$ cat src/rtl/ttt_pkg.sv
// rtl/ttt_pkg.sv - shared cell/winner codes, state enum and position decode for the turn sequencer
package ttt_pkg;

  localparam logic [1:0] CELL_EMPTY = 2'b00;
  localparam logic [1:0] CELL_PL    = 2'b01;
  localparam logic [1:0] CELL_PC    = 2'b10;

  localparam logic [1:0] WIN_NONE = 2'b00;
  localparam logic [1:0] WIN_PL   = 2'b01;
  localparam logic [1:0] WIN_PC   = 2'b10;
  localparam logic [1:0] WIN_DRAW = 2'b11;

  typedef enum logic [2:0] {
    S_PL_WAIT,
    S_PC_WAIT,
    S_WRITE,
    S_CHECK,
    S_REJECT,
    S_OVER
  } state_t;

  // Out-of-range positions decode to zero, so they can never match an empty cell.
  function automatic logic [8:0] pos_to_onehot(input logic [3:0] pos);
    logic [8:0] oh;
    oh = '0;
    if (pos >= 4'd1 && pos <= 4'd9)
      oh = 9'd1 << (pos - 4'd1);
    return oh;
  endfunction

endpackage

$ cat src/rtl/move_sequencer_if.sv
// rtl/move_sequencer_if.sv - request, board and result signals between move sources and the sequencer
interface move_sequencer_if;
  logic        play;
  logic [3:0]  player_pos;
  logic        pc_play;
  logic [3:0]  computer_pos;
  logic [17:0] board;
  logic [8:0]  PL_en;
  logic [8:0]  PC_en;
  logic        illegal_move;
  logic        turn;
  logic [1:0]  winner;
  logic        game_over;

  modport master (
    output play, player_pos, pc_play, computer_pos, board,
    input  PL_en, PC_en, illegal_move, turn, winner, game_over
  );

  modport slave (
    input  play, player_pos, pc_play, computer_pos, board,
    output PL_en, PC_en, illegal_move, turn, winner, game_over
  );
endinterface

$ cat src/rtl/line_checker.sv
// rtl/line_checker.sv - combinational win/draw evaluation of the nine-cell board
module line_checker
  import ttt_pkg::*;
(
  input  logic [17:0] board,
  output logic [1:0]  winner
);

  function automatic logic [1:0] line_code(input logic [1:0] a, input logic [1:0] b,
                                           input logic [1:0] c);
    return (a != CELL_EMPTY && a == b && b == c) ? a : WIN_NONE;
  endfunction

  logic [1:0] c [9];
  logic [1:0] w;
  logic       full;

  always_comb begin
    full = 1'b1;
    for (int k = 0; k < 9; k++) begin
      c[k] = board[2*k +: 2];
      if (c[k] == CELL_EMPTY)
        full = 1'b0;
    end
    // First matching line wins; only one side can own a line in real play.
    w = line_code(c[0], c[1], c[2]);
    if (w == WIN_NONE) w = line_code(c[3], c[4], c[5]);
    if (w == WIN_NONE) w = line_code(c[6], c[7], c[8]);
    if (w == WIN_NONE) w = line_code(c[0], c[3], c[6]);
    if (w == WIN_NONE) w = line_code(c[1], c[4], c[7]);
    if (w == WIN_NONE) w = line_code(c[2], c[5], c[8]);
    if (w == WIN_NONE) w = line_code(c[0], c[4], c[8]);
    if (w == WIN_NONE) w = line_code(c[2], c[4], c[6]);
    winner = (w != WIN_NONE) ? w : (full ? WIN_DRAW : WIN_NONE);
  end

endmodule

$ cat src/rtl/move_sequencer.sv
// rtl/move_sequencer.sv - validates move requests, issues one-cycle cell writes and tracks turn/result
module move_sequencer
  import ttt_pkg::*;
#(
  parameter bit FIRST_PLAYER = 1'b0
) (
  input logic             clk,
  input logic             rst,
  move_sequencer_if.slave bus
);

  state_t     state;
  logic [1:0] check_win;
  logic [8:0] empty_mask;
  logic [8:0] pl_oh;
  logic [8:0] pc_oh;
  logic       pl_legal;
  logic       pc_legal;

  line_checker u_line_checker (
    .board  (bus.board),
    .winner (check_win)
  );

  always_comb begin
    empty_mask = '0;
    for (int k = 0; k < 9; k++)
      empty_mask[k] = (bus.board[2*k +: 2] == CELL_EMPTY);
  end

  assign pl_oh    = pos_to_onehot(bus.player_pos);
  assign pc_oh    = pos_to_onehot(bus.computer_pos);
  assign pl_legal = |(pl_oh & empty_mask);
  assign pc_legal = |(pc_oh & empty_mask);

  always_ff @(posedge clk or posedge rst) begin
    if (rst) begin
      state            <= FIRST_PLAYER ? S_PC_WAIT : S_PL_WAIT;
      bus.PL_en        <= '0;
      bus.PC_en        <= '0;
      bus.illegal_move <= 1'b0;
      bus.turn         <= FIRST_PLAYER;
      bus.winner       <= WIN_NONE;
      bus.game_over    <= 1'b0;
    end else begin
      // Enables and the reject pulse live for exactly one cycle.
      bus.PL_en        <= '0;
      bus.PC_en        <= '0;
      bus.illegal_move <= 1'b0;
      case (state)
        S_PL_WAIT: begin
          if (bus.play) begin
            if (pl_legal) begin
              bus.PL_en <= pl_oh;
              state     <= S_WRITE;
            end else begin
              bus.illegal_move <= 1'b1;
              state            <= S_REJECT;
            end
          end
        end
        S_PC_WAIT: begin
          if (bus.pc_play) begin
            if (pc_legal) begin
              bus.PC_en <= pc_oh;
              state     <= S_WRITE;
            end else begin
              bus.illegal_move <= 1'b1;
              state            <= S_REJECT;
            end
          end
        end
        S_WRITE: state <= S_CHECK;
        S_CHECK: begin
          if (check_win != WIN_NONE) begin
            bus.winner    <= check_win;
            bus.game_over <= 1'b1;
            state         <= S_OVER;
          end else begin
            bus.turn <= ~bus.turn;
            state    <= bus.turn ? S_PL_WAIT : S_PC_WAIT;
          end
        end
        S_REJECT: state <= bus.turn ? S_PC_WAIT : S_PL_WAIT;
        S_OVER:   state <= S_OVER;
        default:  state <= FIRST_PLAYER ? S_PC_WAIT : S_PL_WAIT;
      endcase
    end
  end

endmodule

$ cat src/flat_wrapper.sv
// flat-port wrapper written by rule: the top's interface ports become plain ports
module move_sequencer_flat import ttt_pkg::*;
#(
  parameter bit FIRST_PLAYER = 1'b0
)
  (clk, rst, bus_play, bus_player_pos, bus_pc_play, bus_computer_pos, bus_board, bus_PL_en, bus_PC_en, bus_illegal_move, bus_turn, bus_winner, bus_game_over);
  move_sequencer_if bus_i ();
  input logic clk;
  input logic rst;
  input wire logic [$bits(bus_i.play)-1:0] bus_play;
  input wire logic [$bits(bus_i.player_pos)-1:0] bus_player_pos;
  input wire logic [$bits(bus_i.pc_play)-1:0] bus_pc_play;
  input wire logic [$bits(bus_i.computer_pos)-1:0] bus_computer_pos;
  input wire logic [$bits(bus_i.board)-1:0] bus_board;
  output wire logic [$bits(bus_i.PL_en)-1:0] bus_PL_en;
  output wire logic [$bits(bus_i.PC_en)-1:0] bus_PC_en;
  output wire logic [$bits(bus_i.illegal_move)-1:0] bus_illegal_move;
  output wire logic [$bits(bus_i.turn)-1:0] bus_turn;
  output wire logic [$bits(bus_i.winner)-1:0] bus_winner;
  output wire logic [$bits(bus_i.game_over)-1:0] bus_game_over;
  assign bus_i.play = bus_play;
  assign bus_i.player_pos = bus_player_pos;
  assign bus_i.pc_play = bus_pc_play;
  assign bus_i.computer_pos = bus_computer_pos;
  assign bus_i.board = bus_board;
  assign bus_PL_en = bus_i.PL_en;
  assign bus_PC_en = bus_i.PC_en;
  assign bus_illegal_move = bus_i.illegal_move;
  assign bus_turn = bus_i.turn;
  assign bus_winner = bus_i.winner;
  assign bus_game_over = bus_i.game_over;
  move_sequencer #(.FIRST_PLAYER(FIRST_PLAYER)) u_core (.clk(clk), .rst(rst), .bus(bus_i));
endmodule
$ cat config.mk
export PLATFORM = ihp-sg13g2
export DESIGN_NAME = move_sequencer_flat
export DESIGN_NICKNAME = d
export VERILOG_FILES = /design/src/rtl/ttt_pkg.sv /design/src/rtl/move_sequencer_if.sv /design/src/rtl/line_checker.sv /design/src/rtl/move_sequencer.sv /design/src/flat_wrapper.sv
export SDC_FILE = /design/constraint.sdc
export NUM_CORES = 1
export LEC_CHECK = 0
export BUFFER_PORTS_ARGS = -buffer_cell sg13g2_buf_2
export CORE_AREA = 25 25 103 106
export DETAILED_ROUTE_END_ITERATION = 16
export DIE_AREA = 0 0 128 131
export PLACE_DENSITY = 0.8
export SLEW_MARGIN = 20
export SYNTH_ARGS = -nofsm -noshare
export SYNTH_HDL_FRONTEND = slang
export SYNTH_SLANG_ARGS = --single-unit
$ cat constraint.sdc
create_clock -name clk -period 3.6 [get_ports clk]
set_input_delay 0.18 -clock clk [delete_from_list [all_inputs] [get_ports clk]]
set_output_delay 0.18 -clock clk [all_outputs]
set_load 0.01 [all_outputs]
==> results of run 1 <==
-- worst max-delay path, stage by stage --
cell      delay, ns
buf_2          0.06
buf_1          0.16
nand3_1        0.13
a21oi_1        0.12
a21oi_1        0.06
o21ai_1        0.14
a221oi_1       0.11
or2_2          0.17
o21ai_1        0.16
a21oi_1        0.09
-- synth_stat cells --
| library cell | number |
|---|---|
| a21o_1 | 4 |
| a21oi_1 | 12 |
| a21oi_2 | 2 |
| a221oi_1 | 1 |
| a22oi_1 | 2 |
| and2_1 | 1 |
| and3_1 | 6 |
| and4_2 | 1 |
| buf_8 | 1 |
| dfrbpq_1 | 26 |
| inv_1 | 6 |
| mux2_2 | 1 |
| nand2_1 | 12 |
| nand2b_1 | 2 |
| nand3_1 | 30 |
| nand3b_1 | 1 |
| nand4_1 | 7 |
| nor2_1 | 39 |
| nor2b_1 | 10 |
| nor3_1 | 10 |
| nor4_1 | 3 |
| o21ai_1 | 15 |
| or2_1 | 3 |
| or2_2 | 1 |
| or3_1 | 10 |
| xor2_1 | 1 |
-- state kept, by name, summed over array words and instances (netlist names) --
| name | cells |
|---|---|
| u_core.bus.PC_en | 9 |
| u_core.bus.PL_en | 9 |
| u_core.state | 3 |
| u_core.bus.winner | 2 |
| u_core.bus.game_over | 1 |
| u_core.bus.illegal_move | 1 |
| u_core.bus.turn | 1 |
-- worst paths after layout --
kind	to	depth (start not counted)
min in group asynchronous	u_core.bus.PC_en[0]	2
worst max-delay path	u_core.state[2]	10
worst min-delay path	u_core.bus.PC_en[6]	3
worst max register to register	u_core.bus.PL_en[6]	4
worst min register to register	u_core.bus.winner[1]	2
max in group asynchronous	u_core.bus.PL_en[2]	3
-- placed cells by master (no fill, tap or decap) --
master and count:
a22oi_1 2, o21ai_1 15, inv_1 8, nand3b_1 1, mux2_2 1, nor2b_1 10
and3_1 6, dfrbpq_1 26, and2_1 1, or2_1 3, a21o_1 4, nand3_1 30
buf_1 9, or3_1 10, a21oi_1 12, nand2_1 12, nor4_1 3, buf_4 5
or2_2 1, nor3_1 10, nand2b_1 2, nor2_1 39, a21oi_2 2, a221oi_1 1
xor2_1 1, nand4_1 7, buf_2 52, and4_2 1
-- cells by family (layout without fill, tap and decap cells) --
family | count (synthesis) | in the layout
compound gates | 36 | 36
xor+xnor | 1 | 1
buf+inv | 7 | 74
flops | 26 | 26
mux | 1 | 1
simple gates | 136 | 136
-- power groups by stage --
| stage | Sequential (uW) | Combinational (uW) | Clock (uW) |
|---|---|---|---|
| 2_1_floorplan | 472 | 80.6 | 0 |
| 3_3_place_gp | 472 | 144 | 0 |
| 3_5_place_dp | 472 | 146 | 0 |
| 4_1_cts | 467 | 147 | 112 |
| 5_1_grt | 471 | 164 | 124 |
| 6_report | 468 | 145 | 108 |
-- stage by stage --
step | power, uW | setup slack [ns] | hold WS [ns]
detailed placement | 619 | 2.09 | 0.285
global placement | 616 | 2.13 | 0.279
global route | 759 | 2.17 | 0.184
CTS | 726 | 2.30 | 0.181
floorplan | 553 | 2.34 | 0.285
finish | 720 | 2.29 | 0.195
-- cell type report --
class,instances,share of cell area (%)
multi-input cells,174,45.8
flip-flops and latches,26,35.9
repair buffers,61,15.1
clock buffers,5,2.04
inverters,6,0.919
clock inverters,2,0.306
-- metal layers --
layer	up-vias	GRT usage (%)
Metal5	-	0
Metal4	0	0.0816
Metal3	61	7.88
Metal2	763	14.2
Metal1	894	-
==> reports/results.ini, run 1 <==
[detailed_routing]
dr_wl_metal4_um = 344
dr.max_layer_used = Metal4
ant_nets = 0
wl_per_cell_um = 23.5
metal2_length_um = 3290
drtPass1Iterations = 4
drc = 0
drt_iter0_markers = 129
vias_per_cell = 6.27
vias = 1718
wl_metal3_um = 2810
routed_wl_um = 6450

[timing]
skew_ns = 0.00330
slew_headroom_pct = 90.2
fin_crit_sh_pct = 36.4
worst_pin_slew_ns = 0.246
setup_violations = 0
fmaxAchievable_mhz = 763
fin_setup_tns_ns = 0
period_minus_slack_ns = 1.31
drv_slew = 0
hold_violations = 0
drv_fanout = 0
rsz0062_at_grt = false

[synthesis]
ys_types = 26
synth-compound-area-share_pct = 12.2
synth_area_leaders = dfrbpq_1, nor2_1, nand3_1, o21ai_1, or3_1
muxShareOfSynthArea_pct = 0.675
syn_area_per_cell_um2 = 14.3
synth_top_area_share_pct = 43.1
yosys.area.top_type = dfrbpq_1
yosysSeqAreaShare_pct = 43.1
synth-seq-cells = 26
synthXorXnorAreaFrac_pct = 0.491
netlist_area_mm2 = 0.00296
synth_comb_area_leader = simple AND/OR/NAND/NOR gates
synthCells = 207
synth_nets = 237
synth-simple-area-share_pct = 41.6
ys_warn_count = 1

[clock_tree]
htree_num_levels = 2
cts-root-buf = buf_4
numCtsBuffers = 5
cts_tree = built
cts_resized = 0
clock_path_buffers = 2
clk_latency_ns = 0.19
hold_buffers = 0
clkSinkCount = 26
path_clk_slew_ns = 0.05
cts_setup_buffers = 0

[power]
swShare_pct = 22.5
power_frac_clock_pct = 14.9
p_seq_share_pct = 64.9
p_sw_uw = 162
combPwrFrac_pct = 20.1
p_leak_uw = 0.177
pwr_density_cell_mw_per_mm2 = 203
irDropWorstVdd_mv = 1.42
power.internal_uw = 558

[grt]
grt_overflow = 0
antenna_found_initial = 0
grt_use_total_pct = 5.38
grt_max_degree = 9
grt_pass1_wl_um = 10100
grt_pass1_vias = 1600

[flow_run]
maxCapViolations = 0

[critical_path]
critical_path_class = input port to flop
r2r_setup_slack_ns = 2.72
cp_max_fo = 8
cp.required_ns = 3.67
crit_start = bus_board[9]
worst_setup_path_start_kind = input port
end_kind = flop
arrival_ns = 1.38
r2r_start = u_core.state[1]

[layout]
final_cells = 274
finish.instance_area_mm2 = 0.00355
layout.nets = 304
multi_input_area_mm2 = 0.00163
diodes = 0
drive_above_1_share_pct = 22.6
synthToLayoutAreaGrowth_pct = 20.2
fillCellCount = 352
seqCellArea_mm2 = 0.00127
fin_util_pct = 57.9

[die]
num_tap_cells = 0
rows = 21
core_area_mm2 = 0.00613
start_util_pct = 48.2
fp.dieW_um = 128
dieArea_mm2 = 0.0168
io_pins = 53
die_y_um = 131

[placed_design]
dp_hpwl_um = 5430
globalplace.congestion = 0.562
place_inst = 267
dpl_cell_area_mm2 = 0.00347
portBuffers = 52

[run_status]
outcome = finished, final reports clean

[min_path]
worstHoldStart = bus_computer_pos[0]
hold_path_class = input port to flop

No activity file was read; power rests on OpenSTA's default activity.
==> run 2: changes to the inputs <==
--- a/config.mk
+++ b/config.mk
@@ -6,9 +6,9 @@
 export NUM_CORES = 1
 export LEC_CHECK = 0
 export BUFFER_PORTS_ARGS = -buffer_cell sg13g2_buf_2
-export CORE_AREA = 25 25 103 106
+export CORE_AREA = 25 25 105 108
 export DETAILED_ROUTE_END_ITERATION = 16
-export DIE_AREA = 0 0 128 131
+export DIE_AREA = 0 0 130 133
 export PLACE_DENSITY = 0.8
 export SLEW_MARGIN = 20
 export SYNTH_ARGS = -nofsm -noshare
==> constraint.sdc (replaced) <==
create_clock -name clk -period 1.2 [get_ports clk]
set_input_delay 0.06 -clock clk [delete_from_list [all_inputs] [get_ports clk]]
set_output_delay 0.06 -clock clk [all_outputs]
set_load 0.01 [all_outputs]
==> run 2 against run 1 <==
Compared with the run above: core utilization grew 2.7 points; sequential share of layout area shrank 2.4 points; critical path depth shrank 1; non-clock buffer count grew 30; largest cell class unchanged.
==> reports/results.ini, run 2 (synthesized netlist as in run 1, its figures left out) <==
[detailed_routing]
drt_iter0_markers = 134
routed_wl_um = 6810
drc = 0
drtPass1Iterations = 4
ant_nets = 0
vias = 1755
wl_per_cell_um = 22.4
vias_per_cell = 5.77

[clock_tree]
hold_buffers = 0
cts_setup_buffers = 0
clk_latency_ns = 0.19
htree_num_levels = 2
clock_path_buffers = 2
cts_tree = built
clkSinkCount = 26
cts-root-buf = buf_4
cts_resized = 0
numCtsBuffers = 5
path_clk_slew_ns = 0.05

[timing]
fin_setup_tns_ns = 0
skew_ns = 0.00453
period_minus_slack_ns = 1.11
worst_pin_slew_ns = 0.223
drv_slew = 0
setup_violations = 0
fin_crit_sh_pct = 92.6
hold_violations = 0
slew_headroom_pct = 91.1
rsz0062_at_grt = false
drv_fanout = 0
fmaxAchievable_mhz = 900

[layout]
layout.cells.most_common_list = buf_2, nor2_1, buf_1
finish.instance_area_mm2 = 0.00381
diodes = 0
final_common_cell = buf_2
drive_above_1_share_pct = 22.4
reg_top3 = u_core.bus.PC_en: 9 flops, u_core.bus.PL_en: 9 flops, u_core.state: 3 flops
synthToLayoutAreaGrowth_pct = 28.9
final_cells = 304
fin_util_pct = 60.6
layout.nets = 334

[die]
fp.dieW_um = 130
io_pins = 53
num_tap_cells = 0
dieArea_mm2 = 0.0173
core_area_mm2 = 0.00629
rows = 21
die_y_um = 133
start_util_pct = 47.0

[power]
pwr_density_cell_mw_per_mm2 = 577
p_leak_uw = 0.172
finalPower_uw = 2200
irDropWorstVdd_mv = 6.19

[grt]
grt_pass1_vias = 1735
antenna_found_initial = 0
grt_pass1_wl_um = 10700
grt_max_degree = 9
grt_use_total_pct = 5.34
grt_overflow = 0

[critical_path]
cp_cell_sequence = buf_2 -> or3_1 -> a21oi_2 -> o21ai_1 -> o21ai_1 -> a221oi_1 -> or2_2 -> o21ai_1 -> a21oi_1
worst_setup_path_start_kind = input port
critPathTopFamily = compound AO/OA/AOI/OAI gates
crit_path_top_delay_cell = or2_2
cp_common_cell = o21ai_1
cp_num_buf_inv = 1
critical_path_class = input port to flop
cpPeakStageDelay_ns = 0.18
r2r_end = u_core.bus.PL_en[0]
r2r_setup_slack_ns = 0.27
cp.required_ns = 1.27
end_kind = flop
arrival_ns = 1.18
ff2ff_path_depth = 4
r2r_start = u_core.state[2]
cp_max_fo = 5

[placed_design]
dp_hpwl_um = 5830
portBuffers = 52
dpl_cell_area_mm2 = 0.00373
place_inst = 297
globalplace.congestion = 0.556

[min_path]
worstHoldStart = bus_computer_pos[0]
min_path_cells = 3
hold_path_class = input port to flop
min_to = u_core.bus.PC_en[2]

[run_status]
outcome = finished, final reports clean

[flow_run]
maxCapViolations = 0

## run 2: layer usage
metal	global-route usage (%)	up-vias	wire [um]	share of wire, %
Metal5	0	-	0	0
Metal1	-	953	-	-
Metal2	13.9	770	3680	54
Metal4	0.0532	0	145	2.1
Metal3	8.13	32	2990	44
## run 2: final cells by class
class                      instances  area (um2)
multi-input combinational        174        1630
clock buffer                       5        72.6
sequential                        26        1270
inverter                           6        32.7
fill                             358        2480
clock inverter                     2        10.9
timing repair buffer              91         795
## run 2: worst max-delay path by stage
| stage | endpoint | start | cells past startpoint | slack, ns |
|---|---|---|---|---|
| floorplan | u_core.state[2] | bus_board[1] | 9 | 0.06 |
| global placement | u_core.state[2] | bus_board[14] | 9 | -0.06 |
| detailed placement | u_core.state[2] | bus_board[14] | 9 | -0.11 |
| CTS | u_core.state[2] | bus_board[14] | 9 | 0.1 |
| global route | u_core.state[2] | bus_board[8] | 10 | 0.0006 |
| finish | u_core.state[2] | bus_board[14] | 9 | 0.09 |
## run 2: power by group
| group | internal (uW) | switching (uW) | total [uW] |
|---|---|---|---|
| sequential | 1330 | 74.1 | 1400 |
| combinational | 206 | 260 | 466 |
| clock | 159 | 171 | 330 |
## run 2: stage by stage
stage / hold WS [ns] / setup slack (ns)
finish: 0.0723 / 0.0885
global route: 0.0666 / 0.000560
CTS: 0.0612 / 0.0965
detailed placement: 0.268 / -0.109
global placement: 0.267 / -0.0608
floorplan: 0.165 / 0.0587
## run 2: tightest hold or removal path, cell delays in order
cell and delay [ns]:
buf_2 0.08, nand4_1 0.06, nor2_1 0.04
==> run 3: changes to the inputs <==
==> constraint.sdc (replaced) <==
create_clock -name clk -period 1.2 [get_ports clk]
set_input_delay 0.12 -clock clk [delete_from_list [all_inputs] [get_ports clk]]
set_output_delay 0.12 -clock clk [all_outputs]
set_load 0.01 [all_outputs]
==> run 3 against run 2 <==
Compared with the run above: clock skew increased by 0.0010 ns; non-clock buffer count increased by 12; first-iteration DRC count decreased by 26%; die area unchanged; clock power about the same; maximum frequency decreased by 4.1%; via count increased by 6.8%; core utilization increased by 2.9 points; critical path depth increased by 2; worst setup slack got worse by 0.047 ns; critical path type unchanged; largest power group unchanged; highest routed layer unchanged.
==> reports/results.ini, run 3 (synthesized netlist as in run 1, its figures left out) <==
[critical_path]
end_kind = flop
cp_cell_sequence = buf_2 -> nand3_1 -> buf_1 -> a21o_1 -> o21ai_1 -> a21oi_2 -> nand3_1 -> nand3b_1 -> buf_1 -> nor3_1 -> xor2_1
worst_setup_path_start_kind = input port
critical_path_class = input port to flop
arrival_ns = 1.24
cp_max_fo = 4
critPathTopFamily = simple AND/OR/NAND/NOR gates
cpPeakStageDelay_ns = 0.13
cp.required_ns = 1.28
cp_num_buf_inv = 3
crit_path_top_delay_cell = o21ai_1

[power]
pwr_density_cell_mw_per_mm2 = 558
p_seq_share_pct = 63.0
swShare_pct = 23.2
p_leak_uw = 0.163
power.internal_uw = 1710
irDropWorstVdd_mv = 3.73
p_sw_uw = 517
power_frac_clock_pct = 14.9
combPwrFrac_pct = 22.1

[layout]
layout.nets = 346
reg_top3 = u_core.bus.PC_en: 9 flops, u_core.bus.PL_en: 9 flops, u_core.state: 3 flops
layout.cells.most_common_list = buf_2, buf_1, nor2_1
fillCellCount = 351
synthToLayoutAreaGrowth_pct = 35.1
final_cells = 316
diodes = 0
drive_above_1_share_pct = 25.6
final_common_cell = buf_2

[die]
io_pins = 53
num_tap_cells = 0
core_area_mm2 = 0.00629
fp.dieW_um = 130
die_y_um = 133
start_util_pct = 47.0
rows = 21
dieArea_mm2 = 0.0173

[timing]
worst_pin_slew_ns = 0.230
fmaxAchievable_mhz = 863
setup_violations = 0
period_minus_slack_ns = 1.16
fin_setup_tns_ns = 0
drv_fanout = 0
rsz0062_at_grt = true
skew_ns = 0.00554
whs_ns = 0.147
hold_violations = 0
slew_headroom_pct = 90.8
fin_crit_sh_pct = 96.6
drv_slew = 0

[clock_tree]
path_clk_slew_ns = 0.05
clock_path_buffers = 2
cts-root-buf = buf_4
hold_buffers = 0
numCtsBuffers = 5
htree_num_levels = 2
cts_tree = built
clkSinkCount = 26
clk_latency_ns = 0.20

[detailed_routing]
drt_iter0_markers = 99
drc = 0
vias = 1874
metal2_length_um = 3730
wl_metal3_um = 3090
ant_nets = 0
dr_wl_metal4_um = 369
vias_per_cell = 5.93
wl_per_cell_um = 22.8
routed_wl_um = 7190
drtPass1Iterations = 4

[grt]
grt_use_metal2_pct = 14.0
antenna_found_initial = 0
grt.metal4_usage_pct = 0.319
grt_pass1_vias = 1827
grt_use_total_pct = 5.55
grt_overflow = 0
grt_pass1_wl_um = 11200
grt.metal3_usage_pct = 8.57
grt_max_degree = 9
top_usage_layer = Metal2

[run_status]
outcome = finished, final reports clean

[placed_design]
portBuffers = 52
place_inst = 306
dp_hpwl_um = 6030
globalplace.congestion = 0.548

[flow_run]
maxCapViolations = 0

[min_path]
hold_path_class = input port to flop

==> run 3: cell count changes in the layout (fill, tap and decap cells not counted), moves of 2 or more <==
cell | before | now
buf_1 | 33 | 41
a21oi_1 | 12 | 7
a21oi_2 | 2 | 7
buf_4 | 5 | 8
buf_8 | 2 | 4
==> run 3: metal layers <==
| layer | up-vias | part of all wire, % |
|---|---|---|
| Metal5 | - | 0 |
| Metal4 | 0 | 5.1 |
| Metal2 | 825 | 52 |
| Metal3 | 61 | 43 |
| Metal1 | 988 | - |
==> run 3: area by class of cell <==
class                      count  area, um2  area share [%]
sequential                    26       1270            31.9
timing repair buffer         103        934            23.4
clock inverter                 2       10.9           0.273
inverter                       6       34.5           0.863
multi-input combinational    174       1670            41.8
clock buffer                   5       72.6            1.82
==> run 3: final timing paths <==
path	from	to	slack (ns)	depth (start not counted)
setup / recovery	bus_board[4]	u_core.bus.turn	0.04	11
hold / removal	bus_player_pos[0]	u_core.bus.PL_en[6]	0.15	3
setup reg to reg	u_core.state[1]	u_core.bus.PC_en[4]	0.28	4
hold reg to reg	u_core.bus.game_over	u_core.bus.game_over	0.29	1
max in group asynchronous	rst	u_core.bus.PC_en[0]	0.64	3
min in group asynchronous	rst	u_core.bus.illegal_move	0.27	2
==> run 3: timing repair <==
item	4_1_cts	5_1_grt
setup endpoints to repair	0	4
resized for setup	0	18
setup buffers	0	3
==> run 3: worst reg2reg max path, delay by kind of cell, from the launching register on <==
family / cells / stage delay [ns]
and+or+nand+nor: 3 / 0.40
buffers and inverters: 1 / 0.14
DFF: 1 / 0.25
==> run 3: power groups by stage <==
stage / registers (uW) / logic, uW / clock network (uW)
2_1_floorplan: 1420 / 242 / 0
3_3_place_gp: 1410 / 459 / 0
3_5_place_dp: 1420 / 470 / 0
4_1_cts: 1400 / 474 / 337
5_1_grt: 1410 / 542 / 375
6_report: 1400 / 492 / 332
==> run 3: metrics by stage <==
step / cell area (um2) / power (uW) / worst slack (ns) / util [%]
final: 3990 / 2230 / 0.0410 / 63.5
after global routing: 3990 / 2330 / -0.0172 / 63.5
after CTS: 3860 / 2210 / 0.0305 / 61.5
after detailed placement: 3780 / 1890 / -0.164 / 60.1
after global placement: 3780 / 1870 / -0.123 / 60.1
after floorplan: 2960 / 1660 / 0.00160 / -
